<file path="config.mk">
export PLATFORM = ihp-sg13g2
export DESIGN_NAME = boot_loader_flat
export DESIGN_NICKNAME = d
export VERILOG_FILES = /design/src/rtl/boot_pkg.sv /design/src/rtl/boot_loader_if.sv /design/src/rtl/uart_rx.sv /design/src/rtl/boot_loader.sv /design/src/flat_wrapper.sv
export SDC_FILE = /design/constraint.sdc
export NUM_CORES = 1
export LEC_CHECK = 0
export ABC_CLOCK_PERIOD_IN_PS = 3160
export BUFFER_PORTS_ARGS = -buffer_cell sg13g2_buf_4
export CAP_MARGIN = 40
export CELL_PAD_IN_SITES_DETAIL_PLACEMENT = 1
export CELL_PAD_IN_SITES_GLOBAL_PLACEMENT = 1
export CORE_MARGIN = 20
export CORE_UTILIZATION = 37
export CTS_CLUSTER_SIZE = 8
export DETAILED_ROUTE_END_ITERATION = 10
export GPL_ROUTABILITY_DRIVEN = 0
export GPL_TIMING_DRIVEN = 0
export PLACE_DENSITY = 0.71
export RECOVER_POWER = 25
export SYNTH_ARGS = -nofsm -noshare
export SYNTH_HDL_FRONTEND = slang
export SYNTH_SLANG_ARGS = --single-unit
export TNS_END_PERCENT = 10
</file>
<file path="constraint.sdc">
create_clock -name Clk -period 3.16 [get_ports Clk]
set_clock_uncertainty 0.2 [all_clocks]
set_input_delay 0.316 -clock Clk [delete_from_list [all_inputs] [get_ports Clk]]
set_output_delay 0.316 -clock Clk [all_outputs]
set_load 0.1 [all_outputs]
</file>
<file path="src/rtl/boot_pkg.sv">
// boot_pkg: shared state encodings and byte/word constants for the boot loader.
// S_CHK exists only when BOOT_CHECKSUM_EN is defined.
package boot_pkg;

    localparam int BYTES_PER_WORD = 2;
    localparam int UART_DATA_BITS = 8;

    typedef enum logic [2:0] {
        S_LEN_HI,
        S_LEN_LO,
        S_WORD_HI,
        S_WORD_LO,
`ifdef BOOT_CHECKSUM_EN
        S_CHK,
`endif
        S_DONE,
        S_ERROR
    } boot_state_e;

    typedef enum logic [1:0] {
        RX_IDLE,
        RX_START,
        RX_DATA,
        RX_STOP
    } rx_state_e;

endpackage

</file>
<file path="src/rtl/boot_loader_if.sv">
// boot_loader_if: RAM port B write bus driven by the boot loader.
interface boot_loader_if #(
    parameter int ADDR_WIDTH = 10,
    parameter int DATA_WIDTH = 16
);

    logic [ADDR_WIDTH-1:0] RamAddr;
    logic [DATA_WIDTH-1:0] RamData;
    logic                  RamWe;

    modport master (
        output RamAddr,
        output RamData,
        output RamWe
    );

    modport slave (
        input RamAddr,
        input RamData,
        input RamWe
    );

endinterface

</file>
<file path="src/rtl/uart_rx.sv">
// uart_rx: 8N1 receiver with 2-flop synchronizer and mid-bit sampling.
// Emits one-cycle start, valid and framing-error strobes.
module uart_rx
    import boot_pkg::*;
#(
    parameter int CLKS_PER_BIT = 434
) (
    input  logic                      clk,
    input  logic                      rst_n,
    input  logic                      rx,
    output logic [UART_DATA_BITS-1:0] data,
    output logic                      valid,
    output logic                      ferr,
    output logic                      start
);

    localparam int CW = $clog2(CLKS_PER_BIT);
    localparam int BW = $clog2(UART_DATA_BITS);

    rx_state_e st, st_n;

    logic                      rx_s1, rx_s2, rx_d;
    logic [CW-1:0]             cnt;
    logic [BW-1:0]             bit_idx;
    logic [UART_DATA_BITS-1:0] shreg;
    logic                      fall, tick_half, tick_full;

    assign fall      = rx_d & ~rx_s2;
    assign tick_half = (cnt == CW'(CLKS_PER_BIT / 2));
    assign tick_full = (cnt == CW'(CLKS_PER_BIT - 1));

    always_ff @(posedge clk or negedge rst_n) begin
        if (!rst_n) st <= RX_IDLE;
        else        st <= st_n;
    end

    always_comb begin
        st_n = st;
        unique case (st)
            RX_IDLE:  if (fall) st_n = RX_START;
            RX_START: if (tick_half) st_n = rx_s2 ? RX_IDLE : RX_DATA;
            RX_DATA:  if (tick_full && bit_idx == BW'(UART_DATA_BITS - 1))
                          st_n = RX_STOP;
            RX_STOP:  if (tick_full) st_n = RX_IDLE;
            default:  st_n = RX_IDLE;
        endcase
    end

    always_ff @(posedge clk or negedge rst_n) begin
        if (!rst_n) begin
            rx_s1   <= 1'b1;
            rx_s2   <= 1'b1;
            rx_d    <= 1'b1;
            cnt     <= '0;
            bit_idx <= '0;
            shreg   <= '0;
            data    <= '0;
            valid   <= 1'b0;
            ferr    <= 1'b0;
            start   <= 1'b0;
        end else begin
            rx_s1 <= rx;
            rx_s2 <= rx_s1;
            rx_d  <= rx_s2;
            valid <= 1'b0;
            ferr  <= 1'b0;
            start <= 1'b0;
            // Counter restarts on every state change and every full bit.
            if (st == RX_IDLE || st_n != st || tick_full) cnt <= '0;
            else                                          cnt <= cnt + CW'(1);
            if (st == RX_START && tick_half && !rx_s2) begin
                start   <= 1'b1;
                bit_idx <= '0;
            end
            if (st == RX_DATA && tick_full) begin
                shreg   <= {rx_s2, shreg[UART_DATA_BITS-1:1]};
                bit_idx <= bit_idx + BW'(1);
            end
            if (st == RX_STOP && tick_full) begin
                valid <= 1'b1;
                ferr  <= ~rx_s2;
                data  <= shreg;
            end
        end
    end

endmodule

</file>
<file path="src/rtl/boot_loader.sv">
// boot_loader: loads a length-prefixed UART image into RAM port B, holding the CPU in reset.
// Define BOOT_CHECKSUM_EN to require a trailing XOR-of-data-bytes checksum byte.
module boot_loader
    import boot_pkg::*;
#(
    parameter int CLKS_PER_BIT = 434,
    parameter int ADDR_WIDTH   = 10,
    parameter int DATA_WIDTH   = 16
) (
    input  logic          Clk,
    input  logic          Rst,
    input  logic          Rx,
    boot_loader_if.master ram,
    output logic          CpuRstN,
    output logic          Busy,
    output logic          Done,
    output logic          Error
);

    localparam logic [31:0] CAP       = 32'd1 << ADDR_WIDTH;
    localparam int          WORD_BITS = BYTES_PER_WORD * UART_DATA_BITS;
`ifdef BOOT_CHECKSUM_EN
    localparam boot_state_e S_TAIL = S_CHK;
`else
    localparam boot_state_e S_TAIL = S_DONE;
`endif

    boot_state_e state, next;

    logic [UART_DATA_BITS-1:0] rx_data;
    logic                      rx_valid, rx_ferr, rx_start;
    logic                      byte_ok;
    logic [15:0]               len;
    logic [15:0]               n;
    logic [UART_DATA_BITS-1:0] hi;
    logic [WORD_BITS-1:0]      word;
    logic [ADDR_WIDTH-1:0]     addr;
    logic [DATA_WIDTH-1:0]     data;
    logic                      we;
    logic                      last;
`ifdef BOOT_CHECKSUM_EN
    logic [UART_DATA_BITS-1:0] csum;
`endif

    uart_rx #(
        .CLKS_PER_BIT(CLKS_PER_BIT)
    ) u_rx (
        .clk  (Clk),
        .rst_n(Rst),
        .rx   (Rx),
        .data (rx_data),
        .valid(rx_valid),
        .ferr (rx_ferr),
        .start(rx_start)
    );

    assign byte_ok = rx_valid & ~rx_ferr;
    assign n       = {len[15:8], rx_data};
    assign word    = {hi, rx_data};
    assign last    = (32'(addr) == 32'(len) - 32'd1);

    assign ram.RamAddr = addr;
    assign ram.RamData = data;
    assign ram.RamWe   = we;
    assign Done        = (state == S_DONE);
    assign Error       = (state == S_ERROR);
    assign CpuRstN     = (state == S_DONE);

    always_ff @(posedge Clk or negedge Rst) begin
        if (!Rst) state <= S_LEN_HI;
        else      state <= next;
    end

    always_comb begin
        next = state;
        unique case (state)
            S_LEN_HI:
                if (rx_valid) next = rx_ferr ? S_ERROR : S_LEN_LO;
            S_LEN_LO:
                if (rx_valid) begin
                    if (rx_ferr)              next = S_ERROR;
                    else if (n == 16'd0)      next = S_TAIL;
                    else if (32'(n) > CAP)    next = S_ERROR;
                    else                      next = S_WORD_HI;
                end
            S_WORD_HI:
                if (rx_valid) next = rx_ferr ? S_ERROR : S_WORD_LO;
            // The last word stays here for its write cycle, then leaves.
            S_WORD_LO:
                if (rx_valid) begin
                    if (rx_ferr)   next = S_ERROR;
                    else if (!last) next = S_WORD_HI;
                end else if (we) begin
                    next = S_TAIL;
                end
`ifdef BOOT_CHECKSUM_EN
            S_CHK:
                if (rx_valid)
                    next = (rx_ferr || rx_data != csum) ? S_ERROR : S_DONE;
`endif
            default: next = state;
        endcase
    end

    always_ff @(posedge Clk or negedge Rst) begin
        if (!Rst) begin
            len  <= '0;
            hi   <= '0;
            addr <= '0;
            data <= '0;
            we   <= 1'b0;
            Busy <= 1'b0;
        end else begin
            we <= 1'b0;
            if (we) addr <= addr + ADDR_WIDTH'(1);
            if (byte_ok && state == S_LEN_HI) len[15:8] <= rx_data;
            if (byte_ok && state == S_LEN_LO) len[7:0] <= rx_data;
            if (byte_ok && state == S_WORD_HI) hi <= rx_data;
            if (byte_ok && state == S_WORD_LO) begin
                data <= DATA_WIDTH'(word);
                we   <= 1'b1;
            end
            if (next == S_DONE || next == S_ERROR) Busy <= 1'b0;
            else if (rx_start)                      Busy <= 1'b1;
        end
    end

`ifdef BOOT_CHECKSUM_EN
    always_ff @(posedge Clk or negedge Rst) begin
        if (!Rst) begin
            csum <= '0;
        end else if (byte_ok && (state == S_WORD_HI || state == S_WORD_LO)) begin
            csum <= csum ^ rx_data;
        end
    end
`endif

endmodule
</file>
<file path="src/flat_wrapper.sv">
// flat-port wrapper written by rule: the top's interface ports become plain ports
module boot_loader_flat import boot_pkg::*;
#(
    parameter int CLKS_PER_BIT = 434,
    parameter int ADDR_WIDTH   = 10,
    parameter int DATA_WIDTH   = 16
)
  (Clk, Rst, Rx, CpuRstN, Busy, Done, Error, ram_RamAddr, ram_RamData, ram_RamWe);
  boot_loader_if #(.ADDR_WIDTH(ADDR_WIDTH), .DATA_WIDTH(DATA_WIDTH)) ram_i ();
  input  logic Clk;
  input  logic Rst;
  input  logic Rx;
  output logic CpuRstN;
  output logic Busy;
  output logic Done;
  output logic Error;
  output wire logic [$bits(ram_i.RamAddr)-1:0] ram_RamAddr;
  output wire logic [$bits(ram_i.RamData)-1:0] ram_RamData;
  output wire logic [$bits(ram_i.RamWe)-1:0] ram_RamWe;
  assign ram_RamAddr = ram_i.RamAddr;
  assign ram_RamData = ram_i.RamData;
  assign ram_RamWe = ram_i.RamWe;
  boot_loader #(.CLKS_PER_BIT(CLKS_PER_BIT), .ADDR_WIDTH(ADDR_WIDTH), .DATA_WIDTH(DATA_WIDTH)) u_core (.Clk(Clk), .Rst(Rst), .Rx(Rx), .ram(ram_i), .CpuRstN(CpuRstN), .Busy(Busy), .Done(Done), .Error(Error));
endmodule
</file>
* After elaboration in Yosys (flattened, before gate mapping)
Index checks and enable logic that the tools add are counted.
** Word-level totals
- Latch bits :: 0
- Bits in writable memories :: 0
- Output and inout bits :: 31
- Bits in read-only memories :: 0
- Register bits after elaboration :: 91
- Logic and storage cells :: 89
- Memories kept :: 0
** Cells by class
- Shifts and indexed selects :: 0
- Reductions and logical operators :: 18
- $lt $le $gt $ge :: 1
- Bitwise logic cells :: 4
- Equal/unequal tests :: 15
- Multiply operators :: 0
- Mux-type cells :: 28
- Add/sub/neg operators :: 4
- Divide/modulo/power cells :: 0
** Operators by type and width (count)
- two-way mux 3 bit :: 14
- == test 10 x 32 -> 1 bit :: 1
- subtractor 16 x 1 -> 17 bit, second input constant :: 1
- > comparator 16 x 11 -> 1 bit, second input constant :: 1
- zero test 16 bit :: 1
- == test 3 bit, second input constant :: 5
- case mux 3 bit (4 select lines) :: 1
- adder 10 x 1 -> 10 bit, second input constant :: 1
- two-way mux 2 bit :: 5
- adder 9 x 1 -> 9 bit, second input constant :: 1
- == test 9 x 8 -> 1 bit, second input constant :: 1
- == test 9 bit, second input constant :: 1
- logical AND 1 bit :: 9
- two-way mux 9 bit :: 1
- case mux 2 bit (4 select lines) :: 1
- == test 3 x 2 -> 1 bit, second input constant :: 2
- two-way mux 1 bit :: 6
- == test 2 bit, second input constant :: 2
- nonzero test 2 bit :: 2
- adder 3 x 1 -> 3 bit, second input constant :: 1
- == test 3 x 1 -> 1 bit, second input constant :: 1
- zero test 3 bit :: 1
- logical OR 1 bit :: 3
- AND 1 bit :: 2
- 5 further kinds :: 6

* Logic depth before layout (Yosys ltp)
Gate-level depths: netlist of the first run.
- Depth in word-level cells :: 9
- Gate-level depth with buffers :: 6
- Gate-level depth less buffers :: 5

* By module
A second synthesis of the first run with hierarchy kept.
** Second synthesis, totals
- Cell total of the unflattened synthesis :: 344
- Area total of the unflattened synthesis :: 7604.0 sq um
** Modules (own cells, without submodules)
- boot_loader :: instances 1, area each 4742.8 sq um, cells each 217, sequential area each 2694.4 sq um
- uart_rx :: instances 1, area each 2861.2 sq um, cells each 127, sequential area each 1763.6 sq um

* Least setup slack after synthesis of the first run
OpenSTA, ideal clock, no wires.
- Path type :: register to output
- Start point :: register u_core.state[0]
- End point :: output port Done
- Data required time :: 2.644 ns
- Buffers on the path :: 2
- Data arrival time :: 1.731 ns
- Path slack :: 0.913 ns
- Cell stages (with the launch flop) :: 4
- Cell sequence :: dfrbpq_1 buf_2 nor3_1 buf_1
** Between the ends
- Word-level cells in the longest chain between the ends :: 1
** RTL lines
- start: declaration :: RTL line boot_loader.sv:28 : boot_state_e state, next;
- start signal: assignment :: RTL line boot_loader.sv:71 : else state <= next;
- == test 3 bit
- end: declaration :: RTL line flat_wrapper.sv:15 : output logic Done;
Every way passes these cells.

* Worst setup path in the final report of the first run
- Start point :: register u_core.u_rx.valid
- End point :: register u_core.data[11] (netlist: u_core.ram.RamData[11])
** Between the ends
- Word-level cells in the longest chain between the ends :: 2
** RTL lines
- start: declaration :: RTL line uart_rx.sv:12 : output logic valid,
- start signal: assignment :: RTL line uart_rx.sv:58 : valid <= 1'b0;
- start signal: assignment :: RTL line uart_rx.sv:65 : valid <= 1'b0;
- start signal: assignment :: RTL line uart_rx.sv:80 : valid <= 1'b1;
- AND 1 bit :: RTL line boot_loader.sv:57 : assign byte_ok = rx_valid & ~rx_ferr;
- logical AND 1 bit :: RTL line boot_loader.sv:119 : if (byte_ok && state == S_WORD_LO) begin
- end signal: assignment :: RTL line boot_loader.sv:120 : data <= DATA_WIDTH'(word);
- end: declaration :: RTL line boot_loader.sv:38 : logic [DATA_WIDTH-1:0] data;
Every way passes these cells.
A chain may end at the register's enable or synchronous reset.

==> flow_metrics.tcl, run 1 <==
set metrics [dict create \
    fp.dieW_um 182 \
    finalWorstSetupSlack_ns 1.27 \
    cts_setup_buffers 0 \
    grt-ovfl-total 0 \
    ant_nets 0 \
    period_minus_slack_ns 1.89 \
    p_per_area_nw_per_um2 315 \
    total_leakage_power_nw 675 \
    area_delta_synth_final_pct 19.1 \
    switching_share_pct 14.9 \
    violations "fanout limit" \
    drtIter0Drc 141 \
    numCtsBuffers 17 \
    hp-class "reg2reg" \
    grt_pass1_vias 3106 \
    antenna_found_initial 0 \
    r2r-start "u_core.u_rx.valid" \
    grtUsageTotal_pct 5.47 \
    post_cts_resized 0 \
    synth_nets 348 \
    crit_path_end_kind "flip-flop" \
    max_freq_mhz 529 \
    dieArea_um2 33200 \
    placed_area_um2 8110 \
    grt_setup_unrepaired "no" \
    fin_crit_sh_pct 59.8 \
    synth_top_area_share_pct 59.6 \
    final_area_um2 8910 \
    final.setup.tns_ns 0 \
    reg2reg_depth 5 \
    routed_wirelength_mm 13.1 \
    vias_per_cell 6.68 \
    initial_core_util_pct 38.8 \
    avgSynthCellArea_um2 21.7 \
    final_net_count 422 \
    clock_latency_ns 0.30 \
    startpoint "u_core.u_rx.valid" \
    internal_power_mw 2.39 \
    tritoncts "built" \
    status "complete, but fails checks" \
    post-place-ws_ns 1.21 \
    slowest_stage "nor3_2" \
    wl_per_cell_um 31.1 \
    irDropWorstVdd_mv 6.25 \
    seq_area_frac_synth_pct 59.6 \
    firstDrtPassIters 4 \
    p_comb_share_pct 2.4 \
    clockRootBuffer "buf_8" \
    htreeDepth 4 \
    required_ns 3.13 \
    grt_first_pass_wirelength_mm 20.8 \
    clk_pin_slew_ns 0.03 \
    worst_slew_pin_slew_ns 0.652 \
    synth_area_um2 7480 \
    synth_seq_cells 91 \
    drc_errors 0 \
    slew_viol_final 0 \
    syn_inst 345 \
    synth_cell_types 33 \
    drv_fanout 1 \
    r2r_end "u_core.ram.RamData[11]" \
    post-dp-hpwl_mm 9.34 \
    num_antenna_cells 0 \
    netSwitchingPower_uw 419 \
    cpPeakStageDelay_ns 0.42 \
    worstSetupPathType "reg2reg" \
    slew-limit-headroom_pct 74.0 \
    taps 0 \
    arrival_ns 1.86 \
    vias 2819 \
    worstSetupStartpointType "flip-flop" \
    synth.largest_area_cell "dfrbpq_1" \
    grt_max_degree 17 \
    synthTopCellsByArea "dfrbpq_1 60%, mux2_1 14%, xnor2_1 3.1%, xor2_1 2.1%, o21ai_1 1.7%" \
    pwr-share-clk_pct 39.7 \
    drive_gt1_share_pct 14.0 \
    core_area_um2 19300 \
    num_rows 36 \
    pwr-share-seq_pct 57.9 \
    fp.dieH_um 182 \
    numPortBuffers 33 \
    cts_num_sinks 91 \
    hold_viol_final 0 \
    worstPathCellList "nand2b_1 > nor3_2 > buf_8 > buf_1 > mux2_1" \
    cap_violations 0 \
    ys.warnings.count 1 \
    rrSetupSlack_ns 1.27 \
    fill_cells 1200 \
    setup_violations 0 \
    cp-endpoint "u_core.ram.RamData[11]" \
    clockBufferDepth 2 \
    pin_count 34 \
    cp_max_fo 8 \
]
-- synth_stat cells, drive strengths merged --
cell type / number
nand4: 10
o21ai: 14
mux2: 57
and4: 4
or2: 3
nor2b: 7
nand2b: 4
nand2: 17
a221oi: 2
or3: 2
and2: 4
nor2: 17
xor2: 11
nor4: 12
and3: 6
a21o: 3
dfrbpq: 91
inv: 20
nor3: 13
or4: 3
nand3: 10
buf: 8
xnor2: 16
nand3b: 1
a21oi: 10
-- repair_timing --
| action | 4_1_cts | 5_1_grt |
|---|---|---|
| endpoints found under the hold margin | 2 | 0 |
| endpoints found under the setup margin | 0 | 0 |
| hold buffers | 2 | 0 |
-- flip-flops by register name, indices dropped and copies added, names as in the netlist, 2 cells and up --
name                 count
u_core.u_rx.shreg        8
u_core.state             3
u_core.ram.RamData      16
u_core.hi                8
u_core.len              16
u_core.u_rx.cnt          9
u_core.ram.RamAddr      10
u_core.u_rx.st           2
u_core.u_rx.data         8
u_core.u_rx.bit_idx      3
-- layer usage --
layer | up-vias | wire (µm) | global-route usage (%)
Metal3 | 31 | 5650 | 8.54
Metal1 | 1442 | - | -
Metal4 | 0 | 181 | 0.0808
Metal2 | 1346 | 7280 | 13.9
Metal5 | - | 0 | 0
-- cells by family after synthesis --
group / count (synthesis) / synth area share [%]
buffers and inverters: 28 / 2.59
and+or+nand+nor: 113 / 15.0
DFF: 91 / 59.6
xor gates and xnor gates: 27 / 5.24
AOI/OAI and AO/OA: 29 / 3.81
muxes: 57 / 13.8
-- final cells by class --
type / instances / area [µm²] / area share [%]
multi-input combinational: 226 / 2830 / 31.8
inverter: 20 / 116 / 1.30
sequential: 91 / 4460 / 50.0
clock buffer: 17 / 749 / 8.41
buffer: 8 / 78.0 / 0.876
clock inverter: 5 / 27.2 / 0.305
timing repair buffer: 55 / 650 / 7.29
-- worst min-delay path by stage --
stage	start	to	slack (ns)	depth (start not counted)
floorplan	u_core.u_rx.rx_s1	u_core.u_rx.rx_s2	-0.02	0
CTS	u_core.u_rx.rx_s2	u_core.u_rx.rx_d	0.05	0
global placement	u_core.u_rx.rx_s1	u_core.u_rx.rx_s2	-0.01	0
detailed placement	u_core.u_rx.rx_s1	u_core.u_rx.rx_s2	-0.01	0
finish	u_core.u_rx.rx_s2	u_core.u_rx.rx_d	0.05	0
global route	u_core.u_rx.rx_s2	u_core.u_rx.rx_d	0.06	0
-- worst max-delay path: cells and delay by family, from the launching register on --
family / cells / cell delay, ns
buffers and inverters: 2 / 0.45
muxes: 1 / 0.23
and+or+nand+nor: 2 / 0.64
DFF: 1 / 0.25
-- cells in the final DEF, fill, tap and decap left out, types with 6 or more instances in the layout --
cell type  netlist  layout
nand2_1         16      16
o21ai_1         14      14
nor2b_1          7       7
xnor2_1         16      16
buf_16           0      16
mux2_1          57      57
nand4_1         10      10
nor3_1          12      12
inv_1           18      23
buf_4            0      31
nor4_1           9       9
buf_1            5      26
nand3_1         10      10
nor2_1          16      16
a21oi_1         10      10
and3_1           6       6
xor2_1          11      11
dfrbpq_1        91      91
-- metrics by stage --
stage,utilization [%],hold WS (ns),power [mW],instances
after floorplan,-,-0.0164,1.67,345
after global placement,41.3,-0.0114,1.70,378
after detailed placement,42.1,-0.0118,1.71,398
after CTS,46.3,0.0530,2.83,422
after global routing,46.2,0.0628,2.89,422
final,46.2,0.0474,2.81,422
-- power groups by stage --
| stage | combinational, mW | clock [mW] | sequential, mW |
|---|---|---|---|
| 2_1_floorplan | 0.0384 | 0 | 1.64 |
| 6_report | 0.0673 | 1.11 | 1.63 |
| 3_3_place_gp | 0.0594 | 0 | 1.64 |
| 3_5_place_dp | 0.0672 | 0 | 1.64 |
| 4_1_cts | 0.0697 | 1.13 | 1.63 |
| 5_1_grt | 0.0784 | 1.18 | 1.63 |
Note: power is estimated with default switching activity, not from simulation.
==> run 2, diff against run 1 <==
ABC_AREA = 1   (was default)
ABC_CLOCK_PERIOD_IN_PS = 1600   (was 3160)
PLACE_DENSITY = 0.76   (was 0.71)
clock period = 1.6 ns   (was 3.16 ns; I/O delays follow)
==> run 2 against run 1 <==
- the run ends with fanout limit, setup timing unresolved
- non-clock buffer count up 26
- fmax rose by 15%
- worst hold slack got worse by 0.023 ns
- cell count grew 28%
- count of clock-buffer cells in the layout is 8 higher
- sequential power is 96% higher
- sequential share of layout area decreased by 1.5 points
- worst setup slack worse by 1.3 ns
- combinational power grew 100%
- critical path type unchanged
==> flow_metrics.tcl, run 2 <==
set metrics [dict create \
    crit_family "simple AND/OR/NAND/NOR gates" \
    cts_num_sinks 91 \
    yosysMostFrequentCell "nand2_1" \
    worst_slew_pin_slew_ns 0.259 \
    layout_commonest_cell "nand2_1" \
    slew-limit-headroom_pct 89.7 \
    synth_cell_types 26 \
    reg2reg_depth 13 \
    ys.flop_type "dfrbpq_1" \
    grt_first_pass_wirelength_mm 21.4 \
    antenna_found_initial 0 \
    irDropWorstVdd_mv 9.28 \
    whs_ns 0.0247 \
    drc_errors 0 \
    ys.warnings.count 1 \
    slowest_stage "nand4_1" \
    seqCellArea_um2 4470 \
    drtIter0Drc 98 \
    grt-ovfl-total 0 \
    hold_viol_final 0 \
    drv_fanout 1 \
    synth_commonest_cells "92 x nand2_1, 91 x dfrbpq_1, 46 x inv_1" \
    post-place-ws_ns -0.164 \
    hold_depth 0 \
    clockRootBuffer "buf_8" \
    grt_max_degree 17 \
    htreeDepth 4 \
    hold_end "u_core.u_rx.rx_d" \
    period_minus_slack_ns 1.65 \
    layout_common_cells "84 x nand2_1, 83 x dfrbpq_1, 53 x buf_1" \
    clk_pin_slew_ns 0.03 \
    numCtsBuffers 17 \
    synth.largest_area_cell "dfrbpq_1" \
    final.setup.tns_ns -0.0498 \
    core_area_um2 19200 \
    finish.utilization_pct 48.0 \
    violations "fanout limit, setup timing" \
    pin_count 34 \
    synth_seq_cells 91 \
    cpPeakStageDelay_ns 0.23 \
    taps 0 \
    rrSetupSlack_ns -0.05 \
    tritoncts "built" \
    wl_per_cell_um 25.3 \
    seq_area_frac_synth_pct 60.3 \
    synth_top_area_share_pct 60.3 \
    avgSynthCellArea_um2 17.1 \
    max_freq_mhz 606 \
    synth_area_um2 7390 \
    worstSetupPathType "reg2reg" \
    critPathBufInv 1 \
    setup_violations 1 \
    fp.dieH_um 181 \
    worstHoldStart "u_core.u_rx.rx_s2" \
    syn_inst 432 \
    hp-class "reg2reg" \
    clock_latency_ns 0.30 \
    worstSetupStartpointType "flip-flop" \
    firstDrtPassIters 4 \
    arrival_ns 1.62 \
    r2r-start "u_core.len[0]" \
    grt_pass1_vias 3273 \
    synthTopCellsByArea "dfrbpq_1 60%, nand2_1 9.0%, o21ai_1 5.5%, nor2_1 4.3%, inv_1 3.4%" \
    dp_cells 490 \
    grt_setup_unrepaired "yes" \
    drive_gt1_share_pct 17.6 \
    ant_nets 0 \
    dieArea_um2 32900 \
    slew_viol_final 0 \
    status "complete, but fails checks" \
    area_delta_synth_final_pct 24.8 \
    final_cells 541 \
    finalWorstSetupSlack_ns -0.0498 \
    synth_nets 435 \
    initial_core_util_pct 38.5 \
    fin_crit_sh_pct 103 \
    multi_input_area_um2 2680 \
    vias_per_cell 5.92 \
    grtUsageTotal_pct 5.60 \
    cpMostUsedCell "nand2_2" \
    final_net_count 533 \
    post-dp-hpwl_mm 10.0 \
    cp_max_fo 5 \
    fp.dieW_um 181 \
    num_antenna_cells 0 \
    p_per_area_nw_per_um2 607 \
    crit_path_end_kind "flip-flop" \
    cap_violations 0 \
    total_leakage_power_nw 635 \
    fill_cells 1271 \
    r2r_end "u_core.state[0]" \
    required_ns 1.57 \
    routed_wirelength_mm 13.7 \
    numPortBuffers 33 \
    worstPathCellList "nor2_2 > nand4_1 > nor3_2 > nand3_1 > buf_2 > nand2_2 > nand3_1 > nand2_2 > nor2_2 > nand2_2 > nand2_2 > nand2_2 > nand2_1" \
    num_rows 36 \
    clockBufferDepth 2 \
    vias 3203 \
]
==> run 2: cell count changes in the layout (fill, tap and decap cells not counted), moves of 10 or more <==
cell,delta
nor2_1,+24
o21ai_1,+31
xor2_1,-10
mux2_1,-48
buf_1,+27
inv_1,+25
nand2_1,+68
==> run 2: stage by stage <==
stage          area [µm²]  total power [mW]
2_1_floorplan        7410              3.28
3_3_place_gp         7890              3.33
3_5_place_dp         8070              3.34
4_1_cts              8980              5.62
5_1_grt              9220              5.74
6_report             9220              5.60
==> run 2: final cells by class <==
cell class / instances / share of cell area [%]
Clock buffer: 25 / 8.75
Inverter: 47 / 2.85
Clock inverter: 5 / 0.295
Timing Repair Buffer: 79 / 9.62
Sequential cell: 91 / 48.5
Multi-Input combinational cell: 284 / 29.0
Buffer: 10 / 0.983
==> run 2: metal layers <==
layer | global-route usage, % | wire length (µm)
Metal2 | 15.4 | 8160
Metal3 | 7.73 | 5050
Metal4 | 0.176 | 468
Metal5 | 0 | 0
==> run 2: repair_timing <==
action                                  in CTS  in global routing
endpoints found under the setup margin      26                 52
hold buffers                                 2                  0
setup buffers                                3                 16
endpoints found under the hold margin        2                  0
pin swaps                                    4                 20
gates resized for setup                      4                 37
==> run 2: kinds of logic after synthesis <==
logic type | share of synthesized area [%]
xor+xnor | 3.53
compound gates | 7.95
simple gates | 21.3
buf+inv | 4.69
mux | 2.21
flops | 60.3
==> run 2: worst max-delay path by stage <==
stage                  startpoint                   to  slack [ns]  cells past startpoint
2_1_floorplan     u_core.state[0]                Error       -0.05                      3
3_3_place_gp        u_core.len[0]      u_core.state[0]       -0.04                     10
3_5_place_dp   u_core.u_rx.cnt[0]  u_core.u_rx.data[7]       -0.16                     10
4_1_cts             u_core.len[0]      u_core.state[0]       -0.10                     10
5_1_grt             u_core.len[0]      u_core.state[0]       -0.17                     13
6_report            u_core.len[0]      u_core.state[0]       -0.05                     13
==> run 2: where the power goes <==
group / internal [mW] / switching [mW] / total, mW
logic: 0.0540 / 0.0833 / 0.137
registers: 3.17 / 0.0356 / 3.20
clock network: 1.56 / 0.698 / 2.26
